The PDK used here is ASAP7 with modified .lib files: the timing, capacitance and power values were changed, while the .lef, .gds and wire RC files are unchanged. All results below are for the modified .lib, and differ from what the original PDK gives.

$ cat config.mk
export PLATFORM = asap7
export DESIGN_NAME = fft_seq_counter
export DESIGN_NICKNAME = d
export VERILOG_FILES = /design/src/rtl/fft_seq_counter.sv
export SDC_FILE = /design/constraint.sdc
export NUM_CORES = 1
export LEC_CHECK = 0
export BUFFER_PORTS_ARGS = -buffer_cell BUFx2_ASAP7_75t_R
export CORE_MARGIN = 1.5
export CORE_UTILIZATION = 51
export CORNER = TC
export CTS_CLUSTER_DIAMETER = 15
export DETAILED_ROUTE_END_ITERATION = 7
export GPL_TIMING_DRIVEN = 0
export PLACE_DENSITY = 0.9
export SYNTH_ARGS = -nofsm -noshare
export SYNTH_HDL_FRONTEND = slang
export SYNTH_SLANG_ARGS = --single-unit
export TC_NLDM_LIB_FILES = /design/modified/asap7sc7p5t_AO_RVT_TT_nldm_211120.lib /design/modified/asap7sc7p5t_INVBUF_RVT_TT_nldm_220122.lib /design/modified/asap7sc7p5t_OA_RVT_TT_nldm_211120.lib /design/modified/asap7sc7p5t_SIMPLE_RVT_TT_nldm_211120.lib /design/modified/asap7sc7p5t_SEQ_RVT_TT_nldm_220123.lib
$ cat constraint.sdc
# times in ps, capacitances in fF
create_clock -name clk -period 250 [get_ports clk]
set_clock_uncertainty 20 [all_clocks]
set_input_delay 50 -clock clk [delete_from_list [all_inputs] [get_ports clk]]
set_output_delay 50 -clock clk [all_outputs]
set_load 2 [all_outputs]
$ cat src/rtl/fft_seq_counter.sv
// Two-level FFT sequencer: sample index 0..2^L-1 nested inside stage 0..L-1.
// Optional bit-reversed index output is enabled by defining FFT_CNT_BITREV_EN.
module fft_seq_counter #(
    parameter int W  = 12,
    parameter int SW = 4
) (
    input  logic          clk,
    input  logic          nrst,
    input  logic          start,
    input  logic          clr,
    input  logic          ce,
    input  logic [SW-1:0] log2_len,
    output logic [W-1:0]  o_idx,
    output logic [SW-1:0] o_stage,
    output logic [W-1:0]  o_rev,
    output logic          o_last_idx,
    output logic          o_last_stage,
    output logic          busy,
    output logic          o_done
);

    typedef enum logic [1:0] {
        IDLE = 2'd0,
        RUN  = 2'd1,
        DONE = 2'd2
    } state_t;

    state_t        state;
    logic [SW-1:0] len;
    logic [SW-1:0] len_in;
    logic [W:0]    mask;
    logic          idx_end;
    logic          stage_end;

    // Mask is one bit wider than the index so that L = W cannot overflow.
    assign len_in    = (log2_len > SW'(W)) ? SW'(W) : log2_len;
    assign mask      = ((W+1)'(1) << len) - (W+1)'(1);
    assign idx_end   = ({1'b0, o_idx} == mask);
    assign stage_end = (o_stage == len - SW'(1));

    assign o_last_idx   = busy && idx_end;
    assign o_last_stage = busy && stage_end;

    always_ff @(posedge clk) begin
        if (!nrst) begin
            state   <= IDLE;
            o_idx   <= '0;
            o_stage <= '0;
            len     <= '0;
            busy    <= 1'b0;
            o_done  <= 1'b0;
        end else if (clr) begin
            state   <= IDLE;
            o_idx   <= '0;
            o_stage <= '0;
            len     <= '0;
            busy    <= 1'b0;
            o_done  <= 1'b0;
        end else begin
            o_done <= 1'b0;
            unique case (state)
                IDLE: begin
                    if (start && (log2_len != '0)) begin
                        state   <= RUN;
                        len     <= len_in;
                        o_idx   <= '0;
                        o_stage <= '0;
                        busy    <= 1'b1;
                    end
                end
                RUN: begin
                    if (ce) begin
                        if (!idx_end) begin
                            o_idx <= o_idx + W'(1);
                        end else if (!stage_end) begin
                            o_idx   <= '0;
                            o_stage <= o_stage + SW'(1);
                        end else begin
                            o_idx   <= '0;
                            o_stage <= '0;
                            state   <= DONE;
                            busy    <= 1'b0;
                            o_done  <= 1'b1;
                        end
                    end
                end
                DONE: begin
                    state <= IDLE;
                end
                default: begin
                    state <= IDLE;
                    busy  <= 1'b0;
                end
            endcase
        end
    end

`ifdef FFT_CNT_BITREV_EN
    // Reverse only the low L bits; the mux over L keeps every index constant.
    always_comb begin
        o_rev = '0;
        if (busy) begin
            for (int l = 1; l <= W; l++) begin
                if (len == SW'(l)) begin
                    for (int i = 0; i < l; i++) begin
                        o_rev[i] = o_idx[l-1-i];
                    end
                end
            end
        end
    end
`else
    assign o_rev = o_idx;
`endif

endmodule

$ cat asap7_excerpts/config.mk
# Excerpt of asap7/config.mk
# A value set with ?= is a default, which the design's own settings replace.
export DONT_USE_CELLS          = *x1p*_ASAP7* *xp*_ASAP7*
export DONT_USE_CELLS          += SDF* ICG*
export MIN_ROUTING_LAYER       ?= M2
export MIN_CLK_ROUTING_LAYER   ?= M4
export MAX_ROUTING_LAYER       ?= M7
$ cat asap7_excerpts/tech.lef
# Excerpt of asap7/lef/asap7_tech_1x_201209.lef
LAYER M2
  TYPE ROUTING ;
  DIRECTION HORIZONTAL ;
  WIDTH 0.018 ;
  PITCH 0.045 0.036 ;
END M2
LAYER M3
  TYPE ROUTING ;
  DIRECTION VERTICAL ;
  PITCH 0.036 ;
  WIDTH 0.018 ;
END M3
LAYER M4
  TYPE ROUTING ;
  DIRECTION HORIZONTAL ;
  PITCH 0.048 ;
  WIDTH 0.024 ;
END M4
LAYER M5
  TYPE ROUTING ;
  DIRECTION VERTICAL ;
  PITCH 0.048 ;
  WIDTH 0.024 ;
END M5
LAYER M6
  TYPE ROUTING ;
  DIRECTION HORIZONTAL ;
  PITCH 0.064 ;
  WIDTH 0.032 ;
END M6
LAYER M7
  TYPE ROUTING ;
  DIRECTION VERTICAL ;
  PITCH 0.064 ;
  WIDTH 0.032 ;
  TYPE ROUTING ;
  DIRECTION VERTICAL ;
END M7
# Excerpt of asap7/lef/asap7sc7p5t_28_R_1x_220121a.lef
SITE asap7sc7p5t
  CLASS CORE ;
  SIZE 0.054 BY 0.270 ;
END asap7sc7p5t
$ cat asap7_excerpts/setRC.tcl
# Excerpt of asap7/setRC.tcl
# Resistance in kohm and capacitance in fF, per um of wire. Final timing uses extracted values instead.
set_layer_rc -layer M2 -resistance 4.62311E-02 -capacitance 1.84542E-01
set_layer_rc -layer M3 -resistance 3.63251E-02 -capacitance 1.53955E-01
set_layer_rc -layer M4 -resistance 2.03083E-02 -capacitance 1.89434E-01
set_layer_rc -layer M5 -resistance 1.93005E-02 -capacitance 1.71593E-01
set_layer_rc -layer M6 -resistance 1.18619E-02 -capacitance 1.76146E-01
set_layer_rc -layer M7 -resistance 1.25311E-02 -capacitance 1.47030E-01
set_wire_rc -signal -resistance 3.23151E-02 -capacitance 1.73323E-01
set_wire_rc -clock -resistance 5.13971E-02 -capacitance 1.44549E-01
$ cat asap7_excerpts/modified/cells.lib
/* modified .lib: these are not the original PDK's values */
/* Excerpt of the modified library that the flow read. It holds, for a selection of cell families,
   the type with the most total area after synthesis (run 1). It also covers part of the worst setup
   path after layout (run 1). Some of that path's arcs have their delay table, with only the index
   points near the path's slews and loads. Where several tables fit an arc's edges, the slowest sets
   its delay; tables that set no delay on this path are left out. The other tables are samples, cut
   to their first index points. All files have the units and conditions of the first. Everything
   else is left out. */
/* /design/modified/asap7sc7p5t_AO_RVT_TT_nldm_211120.lib (modified) */
library (asap7sc7p5t_AO_RVT_TT_nldm_211120) {
  delay_model : table_lookup;
  capacitive_load_unit (1,ff);
  leakage_power_unit : "1pW";
  time_unit : "1ps";
  voltage_unit : "1V";
  nom_voltage : 0.7;
  lu_table_template (delay_template_7x7_x1) {
    variable_1 : input_net_transition;
    variable_2 : total_output_net_capacitance;
  }
  cell (AO21x1_ASAP7_75t_R) {
    area : 0.08748;
    leakage_power () {
      value : 117.693;
    }
    pin (Y) {
      direction : output;
      function : "(A1 * A2) + (B)";
      max_capacitance : 46.08;
      timing () {
        related_pin : "A1";
        timing_sense : positive_unate;
        timing_type : combinational;
        cell_rise (delay_template_7x7_x1) {
          index_1 ("5, 10");
          index_2 ("0.72, 1.44");
          values ( \
            "12.7897, 15.2999", \
            "13.6395, 16.1486" \
          );
        }
      }
    }
    pin (A1) {
      direction : input;
      capacitance : 0.695031;
    }
    pin (A2) {
      direction : input;
      capacitance : 0.712525;
    }
    pin (B) {
      direction : input;
      capacitance : 0.713421;
    }
  }
}
/* /design/modified/asap7sc7p5t_INVBUF_RVT_TT_nldm_220122.lib (modified) */
library (asap7sc7p5t_INVBUF_RVT_TT_nldm_211120) {
  lu_table_template (delay_template_7x7_x1) {
    variable_1 : input_net_transition;
    variable_2 : total_output_net_capacitance;
  }
  power_lut_template (power_template_7x7_x1) {
    variable_1 : input_transition_time;
    variable_2 : total_output_net_capacitance;
  }
  cell (BUFx2_ASAP7_75t_R) {
    area : 0.0729;
    leakage_power () {
      value : 214.189;
    }
    pin (Y) {
      direction : output;
      function : "A";
      max_capacitance : 92.16;
      internal_power () {
        related_pin : "A";
        rise_power (power_template_7x7_x1) {
          index_1 ("5, 10");
          index_2 ("1.44, 2.88");
          values ( \
            "0.290234, 0.304114", \
            "0.284147, 0.296874" \
          );
        }
      }
    }
    pin (A) {
      direction : input;
      capacitance : 0.470166;
    }
  }
  cell (BUFx6f_ASAP7_75t_R) {
    area : 0.1458;
    pin (Y) {
      direction : output;
      function : "A";
      max_capacitance : 184.32;
      timing () {
        related_pin : "A";
        timing_sense : positive_unate;
        timing_type : combinational;
        cell_fall (delay_template_7x7_x1) {
          index_1 ("5, 10");
          index_2 ("2.88, 5.76");
          values ( \
            "9.67204, 11.0436", \
            "10.7883, 12.1611" \
          );
        }
      }
    }
    pin (A) {
      direction : input;
      capacitance : 1.05853;
    }
  }
  cell (INVx1_ASAP7_75t_R) {
    area : 0.04374;
    leakage_power () {
      value : 71.6223;
    }
    pin (Y) {
      direction : output;
      function : "!A";
      max_capacitance : 46.08;
      timing () {
        related_pin : "A";
        timing_sense : negative_unate;
        timing_type : combinational;
        cell_rise (delay_template_7x7_x1) {
          index_1 ("5, 10, 20");
          index_2 ("0.72, 1.44");
          values ( \
            "6.21643, 8.85712", \
            "7.82942, 10.4543", \
            "10.4339, 13.7417" \
          );
        }
      }
    }
    pin (A) {
      direction : input;
      capacitance : 0.557935;
    }
  }
}
/* /design/modified/asap7sc7p5t_OA_RVT_TT_nldm_211120.lib (modified) */
library (asap7sc7p5t_OA_RVT_TT_nldm_211120) {
  lu_table_template (delay_template_7x7_x1) {
    variable_1 : input_net_transition;
    variable_2 : total_output_net_capacitance;
  }
  cell (OA211x2_ASAP7_75t_R) {
    area : 0.11664;
    leakage_power () {
      value : 242.422;
    }
    pin (Y) {
      direction : output;
      function : "(A1 * B * C) + (A2 * B * C)";
      max_capacitance : 92.16;
      timing () {
        related_pin : "C";
        timing_sense : positive_unate;
        timing_type : combinational;
        when : "(A1 * A2 * B)";
        cell_fall (delay_template_7x7_x1) {
          index_1 ("5, 10");
          index_2 ("1.44, 2.88");
          values ( \
            "24.7939, 27.5107", \
            "25.8941, 28.6267" \
          );
        }
      }
    }
    pin (A1) {
      direction : input;
      capacitance : 0.527139;
    }
    pin (A2) {
      direction : input;
      capacitance : 0.558261;
    }
    pin (B) {
      direction : input;
      capacitance : 0.425317;
    }
    pin (C) {
      direction : input;
      capacitance : 0.43681;
    }
  }
  cell (OA21x2_ASAP7_75t_R) {
    area : 0.10206;
    pin (Y) {
      direction : output;
      function : "(A1 * B) + (A2 * B)";
      max_capacitance : 92.16;
      timing () {
        related_pin : "B";
        timing_sense : positive_unate;
        timing_type : combinational;
        when : "(A1 * !A2)";
        cell_fall (delay_template_7x7_x1) {
          index_1 ("5, 10");
          index_2 ("1.44, 2.88");
          values ( \
            "11.329, 13.3307", \
            "12.5358, 14.5357" \
          );
        }
      }
    }
    pin (A1) {
      direction : input;
      capacitance : 0.599059;
    }
    pin (A2) {
      direction : input;
      capacitance : 0.631682;
    }
    pin (B) {
      direction : input;
      capacitance : 0.618466;
    }
  }
}
/* /design/modified/asap7sc7p5t_SIMPLE_RVT_TT_nldm_211120.lib (modified) */
library (asap7sc7p5t_SIMPLE_RVT_TT_nldm_211120) {
  lu_table_template (delay_template_7x7_x1) {
    variable_1 : input_net_transition;
    variable_2 : total_output_net_capacitance;
  }
  power_lut_template (power_template_7x7_x1) {
    variable_1 : input_transition_time;
    variable_2 : total_output_net_capacitance;
  }
  cell (AND2x4_ASAP7_75t_R) {
    area : 0.1458;
    pin (Y) {
      direction : output;
      function : "(A * B)";
      max_capacitance : 184.32;
      timing () {
        related_pin : "B";
        timing_sense : positive_unate;
        timing_type : combinational;
        cell_fall (delay_template_7x7_x1) {
          index_1 ("5, 10");
          index_2 ("2.88, 5.76");
          values ( \
            "10.4402, 12.1685", \
            "11.3733, 13.1205" \
          );
        }
      }
    }
    pin (A) {
      direction : input;
      capacitance : 0.981907;
    }
    pin (B) {
      direction : input;
      capacitance : 0.94696;
    }
  }
  cell (AND3x1_ASAP7_75t_R) {
    area : 0.08748;
    leakage_power () {
      value : 181.368;
    }
    pin (Y) {
      direction : output;
      function : "(A * B * C)";
      max_capacitance : 46.08;
    }
    pin (A) {
      direction : input;
      capacitance : 0.566165;
    }
    pin (B) {
      direction : input;
      capacitance : 0.530894;
    }
    pin (C) {
      direction : input;
      capacitance : 0.530198;
    }
  }
  cell (AND3x4_ASAP7_75t_R) {
    area : 0.20412;
    pin (Y) {
      direction : output;
      function : "(A * B * C)";
      max_capacitance : 184.32;
      timing () {
        related_pin : "A";
        timing_sense : positive_unate;
        timing_type : combinational;
        cell_fall (delay_template_7x7_x1) {
          index_1 ("5, 10, 20");
          index_2 ("2.88, 5.76");
          values ( \
            "13.3951, 15.3523", \
            "14.3272, 16.2846", \
            "16.4071, 18.3571" \
          );
        }
      }
    }
    pin (A) {
      direction : input;
      capacitance : 0.955115;
    }
    pin (B) {
      direction : input;
      capacitance : 0.914729;
    }
    pin (C) {
      direction : input;
      capacitance : 0.945399;
    }
  }
  cell (NAND2x1_ASAP7_75t_R) {
    area : 0.08748;
    leakage_power () {
      value : 125.905;
    }
    pin (Y) {
      direction : output;
      function : "(!A) + (!B)";
      max_capacitance : 46.08;
      timing () {
        related_pin : "A";
        timing_sense : negative_unate;
        timing_type : combinational;
        cell_rise (delay_template_7x7_x1) {
          index_1 ("5, 10");
          index_2 ("0.72, 1.44");
          values ( \
            "9.13185, 11.7403", \
            "10.6414, 13.3355" \
          );
        }
      }
    }
    pin (A) {
      direction : input;
      capacitance : 1.31694;
    }
    pin (B) {
      direction : input;
      capacitance : 1.31714;
    }
  }
  cell (NOR2x1_ASAP7_75t_R) {
    area : 0.08748;
    leakage_power () {
      value : 84.5247;
    }
    pin (Y) {
      direction : output;
      function : "(!A * !B)";
      max_capacitance : 46.08;
      timing () {
        related_pin : "A";
        timing_sense : negative_unate;
        timing_type : combinational;
        cell_rise (delay_template_7x7_x1) {
          index_1 ("5, 10");
          index_2 ("0.72, 1.44, 2.88");
          values ( \
            "7.88173, 10.2644, 14.9582", \
            "9.15863, 11.5601, 16.2783" \
          );
        }
      }
    }
    pin (A) {
      direction : input;
      capacitance : 0.89121;
    }
    pin (B) {
      direction : input;
      capacitance : 0.90529;
    }
  }
  cell (OR3x1_ASAP7_75t_R) {
    area : 0.08748;
    leakage_power () {
      value : 169.913;
    }
    pin (Y) {
      direction : output;
      function : "(A) + (B) + (C)";
      max_capacitance : 46.08;
      timing () {
        related_pin : "A";
        timing_sense : positive_unate;
        timing_type : combinational;
        cell_rise (delay_template_7x7_x1) {
          index_1 ("5, 10, 20");
          index_2 ("0.72, 1.44");
          values ( \
            "9.71243, 11.9464", \
            "10.9357, 13.1655", \
            "13.0344, 15.2696" \
          );
        }
      }
    }
    pin (A) {
      direction : input;
      capacitance : 0.697981;
    }
    pin (B) {
      direction : input;
      capacitance : 0.652613;
    }
    pin (C) {
      direction : input;
      capacitance : 0.652951;
    }
  }
  cell (XNOR2x2_ASAP7_75t_R) {
    area : 0.16038;
    leakage_power () {
      value : 499.093;
    }
    pin (Y) {
      direction : output;
      function : "(A * B) + (!A * !B)";
      max_capacitance : 92.16;
      timing () {
        related_pin : "B";
        timing_sense : negative_unate;
        timing_type : combinational;
        when : "!A";
        cell_fall (delay_template_7x7_x1) {
          index_1 ("5, 10, 20");
          index_2 ("1.44, 2.88");
          values ( \
            "22.1842, 24.5595", \
            "23.1485, 25.5018", \
            "24.8548, 27.224" \
          );
        }
      }
      internal_power () {
        related_pin : "B";
        when : "!A";
        rise_power (power_template_7x7_x1) {
          index_1 ("5, 10");
          index_2 ("1.44, 2.88, 5.76");
          values ( \
            "0.509279, 0.51743, 0.52544", \
            "0.505161, 0.512975, 0.520692" \
          );
        }
      }
    }
    pin (A) {
      direction : input;
      capacitance : 1.01156;
    }
    pin (B) {
      direction : input;
      capacitance : 0.977962;
    }
  }
}
/* /design/modified/asap7sc7p5t_SEQ_RVT_TT_nldm_220123.lib (modified) */
library (asap7sc7p5t_SEQ_RVT_TT_nldm_220123) {
  lu_table_template (delay_template_7x7) {
    variable_1 : input_net_transition;
    variable_2 : total_output_net_capacitance;
  }
  power_lut_template (passive_power_template_7x1) {
    variable_1 : input_transition_time;
  }
  cell (DFFHQNx1_ASAP7_75t_R) {
    area : 0.2916;
    leakage_power () {
      value : 390.553;
    }
    pin (QN) {
      direction : output;
      function : "IQN";
      max_capacitance : 46.08;
      timing () {
        related_pin : "CLK";
        timing_sense : non_unate;
        timing_type : rising_edge;
        cell_rise (delay_template_7x7) {
          index_1 ("10, 20, 40");
          index_2 ("0.72, 1.44");
          values ( \
            "43.2641, 47.6058", \
            "46.1639, 50.507", \
            "50.9707, 55.3156" \
          );
        }
      }
    }
    pin (CLK) {
      direction : input;
      capacitance : 0.645641;
      internal_power () {
        when : "(!D * !QN)";
        fall_power (passive_power_template_7x1) {
          index_1 ("5, 10");
          values ( \
            "0.717296, 0.713006" \
          );
        }
      }
    }
    pin (D) {
      direction : input;
      capacitance : 0.759998;
    }
    ff (IQN,IQNN) {
      clocked_on : "CLK";
      next_state : "!D";
    }
  }
}
# results with the modified .lib
# Cells and area after synthesis (run 1), for the excerpt's cell types
[synth_cell_usage]
columns = ["cell_type", "count", "area_um2"]
rows = [
  ["DFFHQNx1", 24, 6.998],
  ["XNOR2x2", 11, 1.764],
  ["BUFx2", 20, 1.458],
  ["OA211x2", 10, 1.166],
  ["AND3x1", 13, 1.137],
  ["NAND2x1", 13, 1.137],
  ["NOR2x1", 12, 1.050],
  ["OA21x2", 10, 1.021],
  ["INVx1", 23, 1.006],
  ["AO21x1", 11, 0.962],
  ["BUFx6f", 5, 0.729],
  ["OR3x1", 6, 0.525],
  ["AND3x4", 1, 0.204],
  ["other types (24)", 65, 7.494],
  ["all cells", 224, 26.652],
]

# Slew, load and delay along the final worst setup path (run 1)
# With extracted wires. A load is pins plus wire; the timer also models wire resistance, so a delay can differ from the table's value at that load.
[layout_path_start]
path_kind = "register to output"
launch_clk_at_ps = 31.4
[layout_arcs]
columns = ["cell_type", "pins", "edges", "wire_delay_in_ps", "in_slew_ps", "fanout", "output_load_fF", "cell_delay_ps"]
rows = [
  ["DFFHQNx1", "CLK to QN", "rise to rise", 0.0, 30.2, 1, 1.15, 51.1],
  ["BUFx6f", "A to Y", "rise to rise", 0.1, 19.3, 8, 10.07, 14.4],
  ["OA31x2", "A1 to Y", "rise to rise", 1.7, 13.8, 1, 1.41, 20.2],
  ["XNOR2x2", "B to Y", "rise to fall", 0.2, 9.0, 1, 0.81, 21.9],
  ["OA21x2", "B to Y", "fall to fall", 0.1, 6.5, 2, 1.31, 11.5],
  ["OA211x2", "C to Y", "fall to fall", 0.1, 7.3, 1, 1.07, 24.6],
  ["AND3x4", "A to Y", "fall to fall", 0.1, 9.4, 2, 2.26, 13.7],
  ["AND2x4", "B to Y", "fall to fall", 0.4, 6.4, 1, 1.17, 9.7],
  ["BUFx6f", "A to Y", "fall to fall", 0.1, 4.0, 1, 2.34, 9.1],
]
[layout_path_end]
t_arrival_ps = 210.6
required_time_ps = 180.0
setup_slack_ps = -30.6

# results with the modified .lib
==> key figures, run 1 <==
Clocking
  • Skew-Pair Late Insertion Delay: about 32 ps
  • Clock root cell: BUFx2
  • Clock transition at the registers of the reported paths: just over 30 ps
  • Clock Path Buffers: 2
  • Clock sinks: 24
  • # hold bufs at CTS: 0
  • Total CTS buffers: 3
  • H-tree depth: 1
  • CTS tree: built

Die
  • Core area: 50.42 um2
  • Starting density of the core: around 53%
  • Num rows: 26
  • Die X: 10.23 um
  • Die Ht: around 10 um
  • I/O pin cnt: 41
  • DIE AREA: between 100 and 150 um2

Status
  • Failing checks: setup timing
  • Status: complete, but fails checks

Power and ir drop
  • Switching Share: 25.55%
  • VDD IR-drop max: 2.661 mV
  • Leak Pwr: about 64 nW
  • NetSw: between 0.07 and 0.08 mW
  • Logic pwr share: around 31%
  • Register share of total power: a little under half
  • PwrDens: approximately 8600 nW/um2
  • Power share of the clock group: 20.8%
  • Int Pwr: around 0.22 mW

Global routing
  • GRT overflow: 0
  • Largest net degree at the start of global routing: 13
  • Number of global-route vias before repair: 2114
  • Global-route wire length before repair: 958 um
  • Overall routing resource usage: 7.254%

Detailed routing
  • Initial DRC Count: 52
  • Aggregate routed wire length: a little over 600 um
  • Routed wire per std cell: 1.787 um
  • Antenna-violating nets left: 0
  • Via count: around 2300
  • DR DRC count: 0
  • Vias per inst: between 6 and 7
  • First-pass iteration count of the detailed router: 3

Setup path
  • Levels on crit path: 8
  • Worst Reg2Reg Path Length in Cells: 12
  • R2R Path Start: len[2]
  • Crit-path cells: BUFx6f, OA31x2, XNOR2x2, OA21x2, OA211x2, AND3x4, AND2x4, BUFx6f
  • CP peak stage delay: approximately 51 ps
  • Crit. End Element: output pin
  • Critical path class: reg -> out
  • Reg2reg setup slack: -7 ps
  • Crit Path Max Fanout: 8
  • Arr. time, crit path: approximately 210 ps
  • Worst Path Required: approximately 180 ps
  • Reg-to-reg critical path endpoint: o_idx[7]
  • Critical-path top delay cell: DFFHQNx1
  • CP Buf/Inv Count: 2
  • Startpoint Class: flop
  • Most Frequent Cell on Critical Path: BUFx6f
  • Critical path's top delay family: compound AO/OA/AOI/OAI gates

Synth
  • Synth unique cells: 37
  • Fraction of registers with async set/reset: 0%
  • Sequential share of the synthesized area: around a quarter
  • Syn Area/Cell: around 0.12 um2
  • Top_reg_cell synth: DFFHQNx1
  • Mapped Area: between 20 and 30 um2
  • Synth warnings: 1
  • FF+latch count, synth: 24
  • Synthesized netlist net count: 233
  • Post-synthesis cell count: approximately 220

STA
  • Normalized max-slew margin: 83.75%
  • Slew @ Worst Pin: ~52 ps
  • Minimum clock period: 280.6 ps
  • WHS: 16.63 ps
  • Setup ws final: -30.60 ps
  • Setup TNS: -96.26 ps
  • Fin. Hold Viols: 0
  • RSZ-0062 raised after global routing: yes
  • Fin crit share: 112.2%
  • Fin. max-slew vios: 0
  • Fmax: roughly 3600 MHz
  • Final setup fails: 10

Final layout
  • Total area of sequential cells: around 7 um2
  • Final nets: roughly 310
  • Layout area overhead: 31.24%
  • ANT cells: 0
  • Area taken by multi-input logic gates: about 16 um2
  • Fillers: 248
  • Share of layout cells above drive strength 1: around 56%
  • Finished Layout Cells: 348

Min path
  • Tightest Hold Check Type: in -> reg
  • Min-Delay Path Depth: 3
  • WHS Endpoint: o_done
  • Hold Path Origin: ce

Flow run
  • Max Cap Viol: 0

Placed design
  • Final HPWL DP: 422.3 um
  • Worst slack, placed: -10.58 ps
  • Number of port buffers: 40
  • Placed Instances: roughly 320
  • GPL Wtd Cong: between 0.4 and 0.5
## flip-flops by register name (all words and copies together), names as in the netlist
signal / count
len: 4
o_stage: 4
state: 2
o_done: 1
o_idx: 12
busy: 1
## Yosys cell counts (4+ instances only)
cell type,count,area share (%)
DFFHQNx1,24,26
INVx1,23,3.8
BUFx2,20,5.5
AND3x1,13,4.3
NAND2x1,13,4.3
NOR2x1,12,3.9
AO21x1,11,3.6
XNOR2x2,11,6.6
OA211x2,10,4.4
OA21x2,10,3.8
AND2x2,9,3.0
AND4x1,7,2.7
OAI21x1,7,3.1
OR3x1,6,2.0
BUFx3,5,1.6
BUFx6f,5,2.7
OR2x2,5,1.6
AOI21x1,4,1.8
OR4x1,4,1.5
## worst reg2reg max path, stage delays in order, from the launching register on
cell      delay [ps]
DFFHQNx1          50
BUFx6f            15
BUFx12f           12
BUFx3             12
BUFx4f            13
OAI21x1           11
AOI22x1            9
OA211x2           24
AND5x1            15
AO21x1            19
BUFx6f            14
NAND2x2           14
AND4x1            19
## kinds of logic (layout without fill, tap and decap cells)
kind of cell / Yosys count / after routing / share of synthesized area, %
flops: 24 / 24 / 26.26
simple gates: 80 / 80 / 28.88
xor+xnor: 15 / 15 / 9.190
compound gates: 50 / 50 / 21.61
buf+inv: 55 / 127 / 14.06
## cell usage in the layout, fill, tap and decap left out, types with 4 or more instances in the layout
master / synthesis / final
NAND2x1: 13 / 12
OA21x2: 10 / 10
AOI21x1: 4 / 4
AND4x1: 7 / 7
XNOR2x2: 11 / 11
DFFHQNx1: 24 / 23
NOR2x1: 12 / 7
BUFx6f: 5 / 11
OR4x1: 4 / 4
BUFx2: 20 / 62
AO21x1: 11 / 11
OR3x1: 6 / 6
NOR2x2: 1 / 6
INVx1: 23 / 21
OA211x2: 10 / 10
OR2x2: 5 / 5
AND3x1: 13 / 12
AND2x2: 9 / 8
OAI21x1: 7 / 7
BUFx3: 5 / 27
INVx2: 2 / 4
## worst max-delay path by stage
stage | startpoint | to | slack [ps]
3_3_place_gp | log2_len[3] | o_stage[2] | -10
5_1_grt | len[2] | o_last_idx | -35
4_1_cts | len[1] | o_last_idx | -29
3_5_place_dp | log2_len[3] | o_stage[2] | -11
2_1_floorplan | len[1] | o_stage[2] | 4
6_report | len[2] | o_last_idx | -31
## routing by layer
metal  up-vias  routed length, um  global-route usage [%]  share of wire (%)
M7           -                  0                       0                  0
M6           0                  0                       0                  0
M5           0                 29                   2.104                4.7
M4          34                 64                   1.473                 10
M3         155                319                   16.01                 51
M2        1229                209                   15.16                 34
M1         891                  -                       -                  -
## repair_timing
action	in CTS	in global routing
pin swaps	14	10
setup endpoints to repair	4	18
gates cloned	1	0
gates resized for setup	15	8
setup buffers	23	5
## metrics by stage
stage / cell area [um2] / power [mW] / utilization (%)
6_report: 34.98 / 0.3008 / 69.38
5_1_grt: 34.98 / 0.3069 / 69.38
4_1_cts: 34.18 / 0.2967 / 67.78
3_5_place_dp: 31.08 / 0.2208 / 61.65
3_3_place_gp: 31.08 / 0.2202 / 61.65
2_1_floorplan: 26.65 / 0.2104 / -
## layout make-up
class / instances / share of cell area (%)
repair buffers: 69 / 16.55
well taps: 52 / 4.335
inverters: 25 / 3.293
multi-input cells: 145 / 46.98
clock buffers: 3 / 0.6253
flip-flops and latches: 24 / 20.05
plain buffers: 30 / 8.170
## power groups by stage
stage          clock network, mW  registers, mW  logic [mW]
2_1_floorplan                  0          0.151      0.0598
3_3_place_gp                   0          0.151      0.0696
3_5_place_dp                   0          0.151      0.0701
4_1_cts                   0.0633          0.144      0.0892
5_1_grt                   0.0664          0.144      0.0962
6_report                  0.0627          0.144      0.0940
Power figures use the tool's default switching activity.
==> run 2: changes to the inputs <==
--- a/config.mk
+++ b/config.mk
@@ -6,8 +6,8 @@
 export NUM_CORES = 1
 export LEC_CHECK = 0
 export BUFFER_PORTS_ARGS = -buffer_cell BUFx2_ASAP7_75t_R
-export CORE_MARGIN = 1.5
-export CORE_UTILIZATION = 51
+export CORE_MARGIN = 1
+export CORE_UTILIZATION = 54
 export CORNER = TC
 export CTS_CLUSTER_DIAMETER = 15
 export DETAILED_ROUTE_END_ITERATION = 7
==> constraint.sdc (replaced) <==
# times in ps, capacitances in fF
create_clock -name clk -period 270 [get_ports clk]
set_clock_uncertainty 20 [all_clocks]
set_input_delay 54 -clock clk [delete_from_list [all_inputs] [get_ports clk]]
set_output_delay 54 -clock clk [all_outputs]
set_load 2 [all_outputs]
# results with the modified .lib
==> run 2 against run 1 <==
Net effect:
- the flow still finishes with violations (setup timing)
- clock power fell by 8.5%
- critical path depth did not move
- routed wire length is 9.3% lower
- via count decreased by 3.6%
- cell count down 3.2%
- largest power group unchanged
- critical endpoint unchanged
- first-iteration DRC count shrank 33%
==> key figures, run 2 (same netlist as run 1, synthesis figures left out) <==
Clocking
  • Clock root cell: BUFx2 (unchanged)
  • # hold bufs at CTS: 0 (unchanged)
  • H-tree depth: 1 (unchanged)
  • Clock sinks: 24 (unchanged)
  • Clock Path Buffers: 2 (unchanged)
  • Clock transition at the registers of the reported paths: 30 ps (about the same)
  • CTS tree: built (unchanged)
  • Total CTS buffers: 3 (unchanged)
  • Skew-Pair Late Insertion Delay: 32 ps (about the same)

Die
  • Die Ht: 9.025 um (was 10.23 um)
  • Die X: 9.025 um (was 10.23 um)
  • DIE AREA: 81.45 um2 (was 104.6 um2)
  • Starting density of the core: 56.68% (was 52.86%)
  • Num rows: 25 (was 26)
  • I/O pin cnt: 41 (unchanged)
  • Core area: 47.02 um2 (was 50.42 um2)

Placed design
  • Worst slack, placed: 6.034 ps (was -10.58 ps)
  • Placed Instances: 314 (was 316)
  • Final HPWL DP: 416 um (was 422.3 um)
  • Number of port buffers: 40 (unchanged)
  • GPL Wtd Cong: 0.4934 (was 0.4916)

Setup path
  • Startpoint Class: flop (unchanged)
  • Reg2reg setup slack: 9 ps (was -7 ps)
  • CP peak stage delay: 51 ps (about the same)
  • Critical path class: reg -> out (unchanged)
  • Arr. time, crit path: 211 ps (about the same)
  • Worst Path Required: 196 ps (was 180 ps)
  • Critical-path top delay cell: DFFHQNx1 (unchanged)
  • Reg-to-reg critical path endpoint: o_idx[6] (was o_idx[7])
  • Crit Path Max Fanout: 7 (was 8)
  • Worst Reg2Reg Path Length in Cells: 12 (unchanged)
  • R2R Path Start: len[2] (unchanged)
  • Crit. End Element: output pin (unchanged)
  • Critical path's top delay family: simple AND/OR/NAND/NOR gates (was compound AO/OA/AOI/OAI gates)
  • CP Buf/Inv Count: 2 (unchanged)
  • Crit-path cells: BUFx6f, NAND2x2, OA211x2, OR3x1, OA211x2, AND3x4, AND2x4, BUFx6f (was BUFx6f, OA31x2, XNOR2x2, OA21x2, OA211x2, AND3x4, AND2x4, BUFx6f)

Global routing
  • Global-route wire length before repair: 935 um (was 958 um)
  • GRT overflow: 0 (unchanged)
  • Largest net degree at the start of global routing: 13 (unchanged)
  • Overall routing resource usage: 9.093% (was 7.254%)
  • Number of global-route vias before repair: 2167 (was 2114)

STA
  • Fin crit share: 105.5%
  • Fmax: between 3000 and 4000 MHz
  • Slew @ Worst Pin: 56.60 ps (was 52.02 ps)
  • Fin. max-slew vios: 0 (unchanged)
  • Final setup fails: 2 (was 10)
  • Fin. Hold Viols: 0 (unchanged)
  • Normalized max-slew margin: 82.31% (was 83.75%)
  • Setup ws final: -14.72 ps (was -30.60 ps)
  • Minimum clock period: roughly 280 ps
  • RSZ-0062 raised after global routing: yes (unchanged)

Flow run
  • Max Cap Viol: 0 (unchanged)

Detailed routing
  • Aggregate routed wire length: 564 um (was 622 um)
  • Antenna-violating nets left: 0 (unchanged)
  • M2 wire length: 186 um (was 209 um)
  • M4 wire len: 64 um (unchanged)
  • First-pass iteration count of the detailed router: 2 (was 3)
  • Top sig layer: M5 (unchanged)
  • Vias per inst: 6.605 (was 6.635)
  • Initial DRC Count: 35 (was 52)
  • Routed wire per std cell: 1.674 um (was 1.787 um)
  • Routed length on M3: 281 um (was 319 um)
  • Via count: 2226 (was 2309)
  • DR DRC count: 0 (unchanged)

Final layout
  • Final nets: 298 (was 307)
  • Fillers: 234 (was 248)
  • Finished Layout Cells: 337 (was 348)
  • Most frequent cells in the layout: 61 x BUFx2, 24 x DFFHQNx1, 22 x INVx1, 22 x BUFx3, 12 x NAND2x1 (was 62 x BUFx2, 27 x BUFx3, 23 x DFFHQNx1)
  • Layout area overhead: 27.03% (was 31.24%)
  • Leading cell type in the layout, fill and taps excluded: BUFx2 (unchanged)
  • Max FFs per register: 12 (unchanged)
  • Largest Register: o_idx (unchanged)
  • Largest registers: o_idx (12), len (4), o_stage (4) (unchanged)
  • ANT cells: 0 (unchanged)
  • Share of layout cells above drive strength 1: 53.31% (was 56.42%)

Status
  • Status: complete, but fails checks (unchanged)
  • Failing checks: setup timing (unchanged)

Min path
  • Tightest Hold Check Type: in -> reg (unchanged)
  • Hold Path Origin: ce (unchanged)
  • WHS Endpoint: state[1] (was o_done)
  • Min-Delay Path Depth: 3 (unchanged)

Power and ir drop
  • Post-layout total power: 0.2735 mW (was 0.3008 mW)
  • PwrDens: 8079 nW/um2 (was 8600 nW/um2)
  • Leak Pwr: 60.50 nW (was 63.82 nW)
  • VDD IR-drop max: 2.648 mV (was 2.661 mV)
[run 2: cell count changes in the layout (fill, tap and decap cells not counted)]
cell,previous run,this run
INVx1,21,22
NOR2x2,6,2
AND3x4,2,3
DFFHQNx2,1,0
AND3x1,12,11
BUFx2,62,61
DFFHQNx1,23,24
BUFx3,27,22
BUFx4f,1,0
BUFx6f,11,9
INVx2,4,3
NOR2x1,7,11
[run 2: layout make-up]
type / count / area, um2 / area share (%)
Multi-Input combinational cell: 145 / 16.32 / 48.19
Sequential cell: 24 / 6.998 / 20.67
Timing Repair Buffer: 60 / 4.928 / 14.56
Buffer: 30 / 2.799 / 8.269
Tap cell: 50 / 1.458 / 4.307
Inverter: 25 / 1.137 / 3.359
Clock buffer: 3 / 0.2187 / 0.6460
[run 2: stage by stage]
stage	hold slack [ps]	util (%)	area, um2	setup TNS, ps
CTS	20.01	71.60	33.67	-17.65
detailed placement	32.87	65.98	31.03	0
floorplan	29.59	-	26.65	0
global placement	32.64	65.98	31.03	0
finish	20.64	72.00	33.85	-18.65
global route	20.96	72.00	33.85	-27.35
[run 2: how the worst max path moves through the flow]
stage,from,end,slack (ps),cells past startpoint
floorplan,o_idx[3],o_last_idx,22,6
global placement,log2_len[3],o_stage[2],7,10
detailed placement,log2_len[3],o_stage[2],6,10
CTS,len[2],o_last_idx,-14,9
global route,len[1],o_last_idx,-20,8
finish,len[2],o_last_idx,-15,8
[run 2: timing repair]
item / in CTS / in global routing
setup buffers: 18 / 2
pin swaps: 9 / 4
gates resized for setup: 14 / 1
setup endpoints to repair: 2 / 2
cloned: 0 / 0
[run 2: worst register-to-register path: stages (launching register included)]
cell and delay [ps]:
DFFHQNx1 50, BUFx6f 16, BUFx12f 11, BUFx6f 10, BUFx3 13, OAI21x1 12, AOI22x1 9, OA211x2 24
AND5x1 15, AO21x1 18, BUFx3 17, NAND2x2 17, AND4x1 20
[run 2: power breakdown]
part	internal (mW)	switching, mW
clock	0.0198	0.0376
combinational	0.0517	0.0308
sequential	0.133	0.000767
total	0.204	0.0691
[run 2: per-layer routing]
metal,up-vias,track usage [%]
M2,1155,18.81
M1,873,-
M5,0,3.980
M7,-,0
M6,0,0
M4,31,1.875
M3,167,19.30
==> run 3: changes to the inputs <==
--- a/config.mk
+++ b/config.mk
@@ -6,13 +6,15 @@
 export NUM_CORES = 1
 export LEC_CHECK = 0
 export BUFFER_PORTS_ARGS = -buffer_cell BUFx2_ASAP7_75t_R
+export CELL_PAD_IN_SITES_DETAIL_PLACEMENT = 1
+export CELL_PAD_IN_SITES_GLOBAL_PLACEMENT = 2
 export CORE_MARGIN = 1
-export CORE_UTILIZATION = 54
+export CORE_UTILIZATION = 38
 export CORNER = TC
 export CTS_CLUSTER_DIAMETER = 15
 export DETAILED_ROUTE_END_ITERATION = 7
 export GPL_TIMING_DRIVEN = 0
-export PLACE_DENSITY = 0.9
+export PLACE_DENSITY = 0.95
 export SYNTH_ARGS = -nofsm -noshare
 export SYNTH_HDL_FRONTEND = slang
 export SYNTH_SLANG_ARGS = --single-unit
==> constraint.sdc (replaced) <==
# times in ps, capacitances in fF
create_clock -name clk -period 353 [get_ports clk]
set_clock_uncertainty 20 [all_clocks]
set_input_delay 70.6 -clock clk [delete_from_list [all_inputs] [get_ports clk]]
set_output_delay 70.6 -clock clk [all_outputs]
set_load 2 [all_outputs]
# results with the modified .lib
==> run 3 against run 2 <==
Net effect:
- the flow now finishes without violations
- routed wire length rose by 2.1%
- setup slack better by 46 ps
- first-iteration DRC count rose by 54%
- sequential power fell by 24%
- final area down 6.7%
- die area rose by 32%
- register-to-register slack gained 87 ps
- utilization fell by 25 points
- critical path depth shrank 1
- largest power group unchanged
==> key figures, run 3 (same netlist as run 1, synthesis figures left out) <==
Global routing
  • Overall routing resource usage: 6.571% (was 9.093%)
  • Global-route wire length before repair: 930 um (was 935 um)
  • Number of global-route vias before repair: 2058 (was 2167)
  • Largest net degree at the start of global routing: 14 (was 13)
  • GRT overflow: 0 (unchanged)

Final layout
  • Final nets: 278 (was 298)
  • Max FFs per register: 12 (unchanged)
  • Finished Layout Cells: 328 (was 337)
  • Leading cell type in the layout, fill and taps excluded: BUFx2 (unchanged)
  • ANT cells: 0 (unchanged)
  • Largest Register: o_idx (unchanged)
  • Most frequent cells in the layout: 63 x BUFx2, 24 x DFFHQNx1, 23 x INVx1 (was 61 x BUFx2, 24 x DFFHQNx1, 22 x INVx1, 22 x BUFx3, 12 x NAND2x1)
  • Largest registers: o_idx (12), len (4), o_stage (4) (unchanged)
  • Share of layout cells above drive strength 1: 48.13% (was 53.31%)
  • Layout area overhead: 18.55% (was 27.03%)

Clocking
  • Resize count post-CTS: 0 (was 14)
  • # hold bufs at CTS: 0 (unchanged)
  • Clock root cell: BUFx2 (unchanged)
  • # Post-CTS Setup Buffers: 0 (was 18)
  • CTS tree: built (unchanged)
  • Clock transition at the registers of the reported paths: 34 ps (was 30 ps)
  • Clock sinks: 24 (unchanged)
  • Total CTS buffers: 3 (unchanged)
  • Clock Path Buffers: 2 (unchanged)
  • H-tree depth: 1 (unchanged)
  • Skew-Pair Late Insertion Delay: 33 ps (was 32 ps)

Detailed routing
  • Initial DRC Count: 54 (was 35)
  • Via count: 2082 (was 2226)
  • Aggregate routed wire length: 576 um (was 564 um)
  • DR DRC count: 0 (unchanged)
  • Routed wire per std cell: 1.756 um (was 1.674 um)
  • Vias per inst: 6.348 (was 6.605)
  • First-pass iteration count of the detailed router: 2 (unchanged)
  • Antenna-violating nets left: 0 (unchanged)

Setup path
  • Crit-path cells: INVx1, OA211x2, OR3x1, OA211x2, AND3x1, AND2x2, BUFx2 (was BUFx6f, NAND2x2, OA211x2, OR3x1, OA211x2, AND3x4, AND2x4, BUFx6f)
  • Crit Path Max Fanout: 5 (was 7)
  • Critical-path top delay cell: DFFHQNx1 (unchanged)
  • Reg-to-reg critical path endpoint: o_idx[11] (was o_idx[6])
  • CP Buf/Inv Count: 2 (unchanged)
  • Arr. time, crit path: 231 ps (was 211 ps)
  • Worst Path Required: 262 ps (was 196 ps)
  • R2R Path Start: state[0] (was len[2])
  • Crit. End Element: output pin (unchanged)
  • CP peak stage delay: 67 ps (was 51 ps)
  • Critical path class: reg -> out (unchanged)
  • Most Frequent Cell on Critical Path: OA211x2
  • Startpoint Class: flop (unchanged)
  • Worst Reg2Reg Path Length in Cells: 7 (was 12)
  • Levels on crit path: 7 (was 8)
  • Reg2reg setup slack: 96 ps (was 9 ps)
  • Critical path's top delay family: flip-flops (was simple AND/OR/NAND/NOR gates)

Status
  • Status: finished clean (was complete, but fails checks)

Die
  • Num rows: 30 (was 25)
  • Die X: 10.37 um (was 9.025 um)
  • Starting density of the core: 39.57% (was 56.68%)
  • DIE AREA: 107.6 um2 (was 81.45 um2)
  • Die Ht: 10.37 um (was 9.025 um)
  • I/O pin cnt: 41 (unchanged)
  • Core area: 67.36 um2 (was 47.02 um2)

Placed design
  • Placed Instances: 324 (was 314)
  • Number of port buffers: 40 (unchanged)
  • Final HPWL DP: 458.4 um (was 416 um)
  • GPL Wtd Cong: 0.5420 (was 0.4934)

STA
  • Minimum clock period: about 320 ps
  • Fin. max-slew vios: 0 (unchanged)
  • RSZ-0062 raised after global routing: no (was yes)
  • Slew @ Worst Pin: 58.92 ps (was 56.60 ps)
  • Setup TNS: 0 ps (was -18.65 ps)
  • WHS: 32.28 ps (was 20.64 ps)
  • Normalized max-slew margin: 81.59% (was 82.31%)
  • Fin. Hold Viols: 0 (unchanged)
  • Fin crit share: between 90 and 100%
  • Fmax: 3113 MHz
  • Final setup fails: 0 (was 2)

Min path
  • Hold Path Origin: busy (was ce)
  • Tightest Hold Check Type: reg -> reg (was in -> reg)
  • Min-Delay Path Depth: 1 (was 3)
  • WHS Endpoint: busy (was state[1])

Power and ir drop
  • PwrDens: 6334 nW/um2 (was 8079 nW/um2)
  • Int Pwr: 0.1462 mW (was 0.2043 mW)
  • Switching Share: 26.92% (was 25.28%)
  • NetSw: 0.05387 mW (was 0.06915 mW)
  • Power share of the clock group: 23.9% (was 21.0%)
  • Leak Pwr: 52.02 nW (was 60.50 nW)
  • Logic pwr share: 25.0% (was 30.2%)
  • Register share of total power: 51.1% (was 48.9%)
  • VDD IR-drop max: 1.899 mV (was 2.648 mV)

Flow run
  • Max Cap Viol: 0 (unchanged)
run 3: layout make-up:
type                    instances  area [um2]
plain buffers                  30       2.624
clock buffers                   3      0.2187
clock inverters                 1     0.05832
fillers                       478       35.76
inverters                      25       1.123
multi-input cells             145       15.91
flip-flops and latches         24       6.998
well taps                      60       1.750
repair buffers                 40       2.916
run 3: power groups by stage:
stage	Combinational, mW	Clock, mW	Sequential, mW
2_1_floorplan	0.0423	0	0.107
3_3_place_gp	0.0498	0	0.107
3_5_place_dp	0.0500	0	0.107
4_1_cts	0.0501	0.0483	0.102
5_1_grt	0.0517	0.0500	0.102
6_report	0.0500	0.0479	0.102
run 3: metal layers:
layer	global-route usage, %	part of all wire (%)	wire length, um
M2	14.01	39	224
M5	2.747	5.2	30
M4	1.190	5.6	32
M7	0	0	0
M3	13.82	50	289
M6	0	0	0
run 3: worst max path at each step:
stage | start | end
detailed placement | log2_len[3] | o_stage[2]
finish | o_idx[3] | o_last_idx
global placement | log2_len[3] | o_stage[2]
global route | o_idx[3] | o_last_idx
CTS | o_idx[3] | o_last_idx
floorplan | o_idx[3] | o_last_idx
run 3: worst reg2reg max path, stage by stage, from the launching register on:
cell and delay [ps]:
DFFHQNx1 63, INVx2 20, AND2x2 14, OAI21x1 13
OR5x1 52, OR5x1 42, XNOR2x1 17, NOR2x2 8
run 3: through the flow:
stage,cell area (um2),setup WS [ps],utilization [%],total power [mW]
after floorplan,26.65,88.13,-,0.1490
after global placement,31.32,71.45,46.49,0.1565
after detailed placement,31.32,70.93,46.49,0.1567
after CTS,31.59,30.74,46.90,0.2006
after global routing,31.59,22.87,46.90,0.2039
final,31.59,31.78,46.90,0.2001
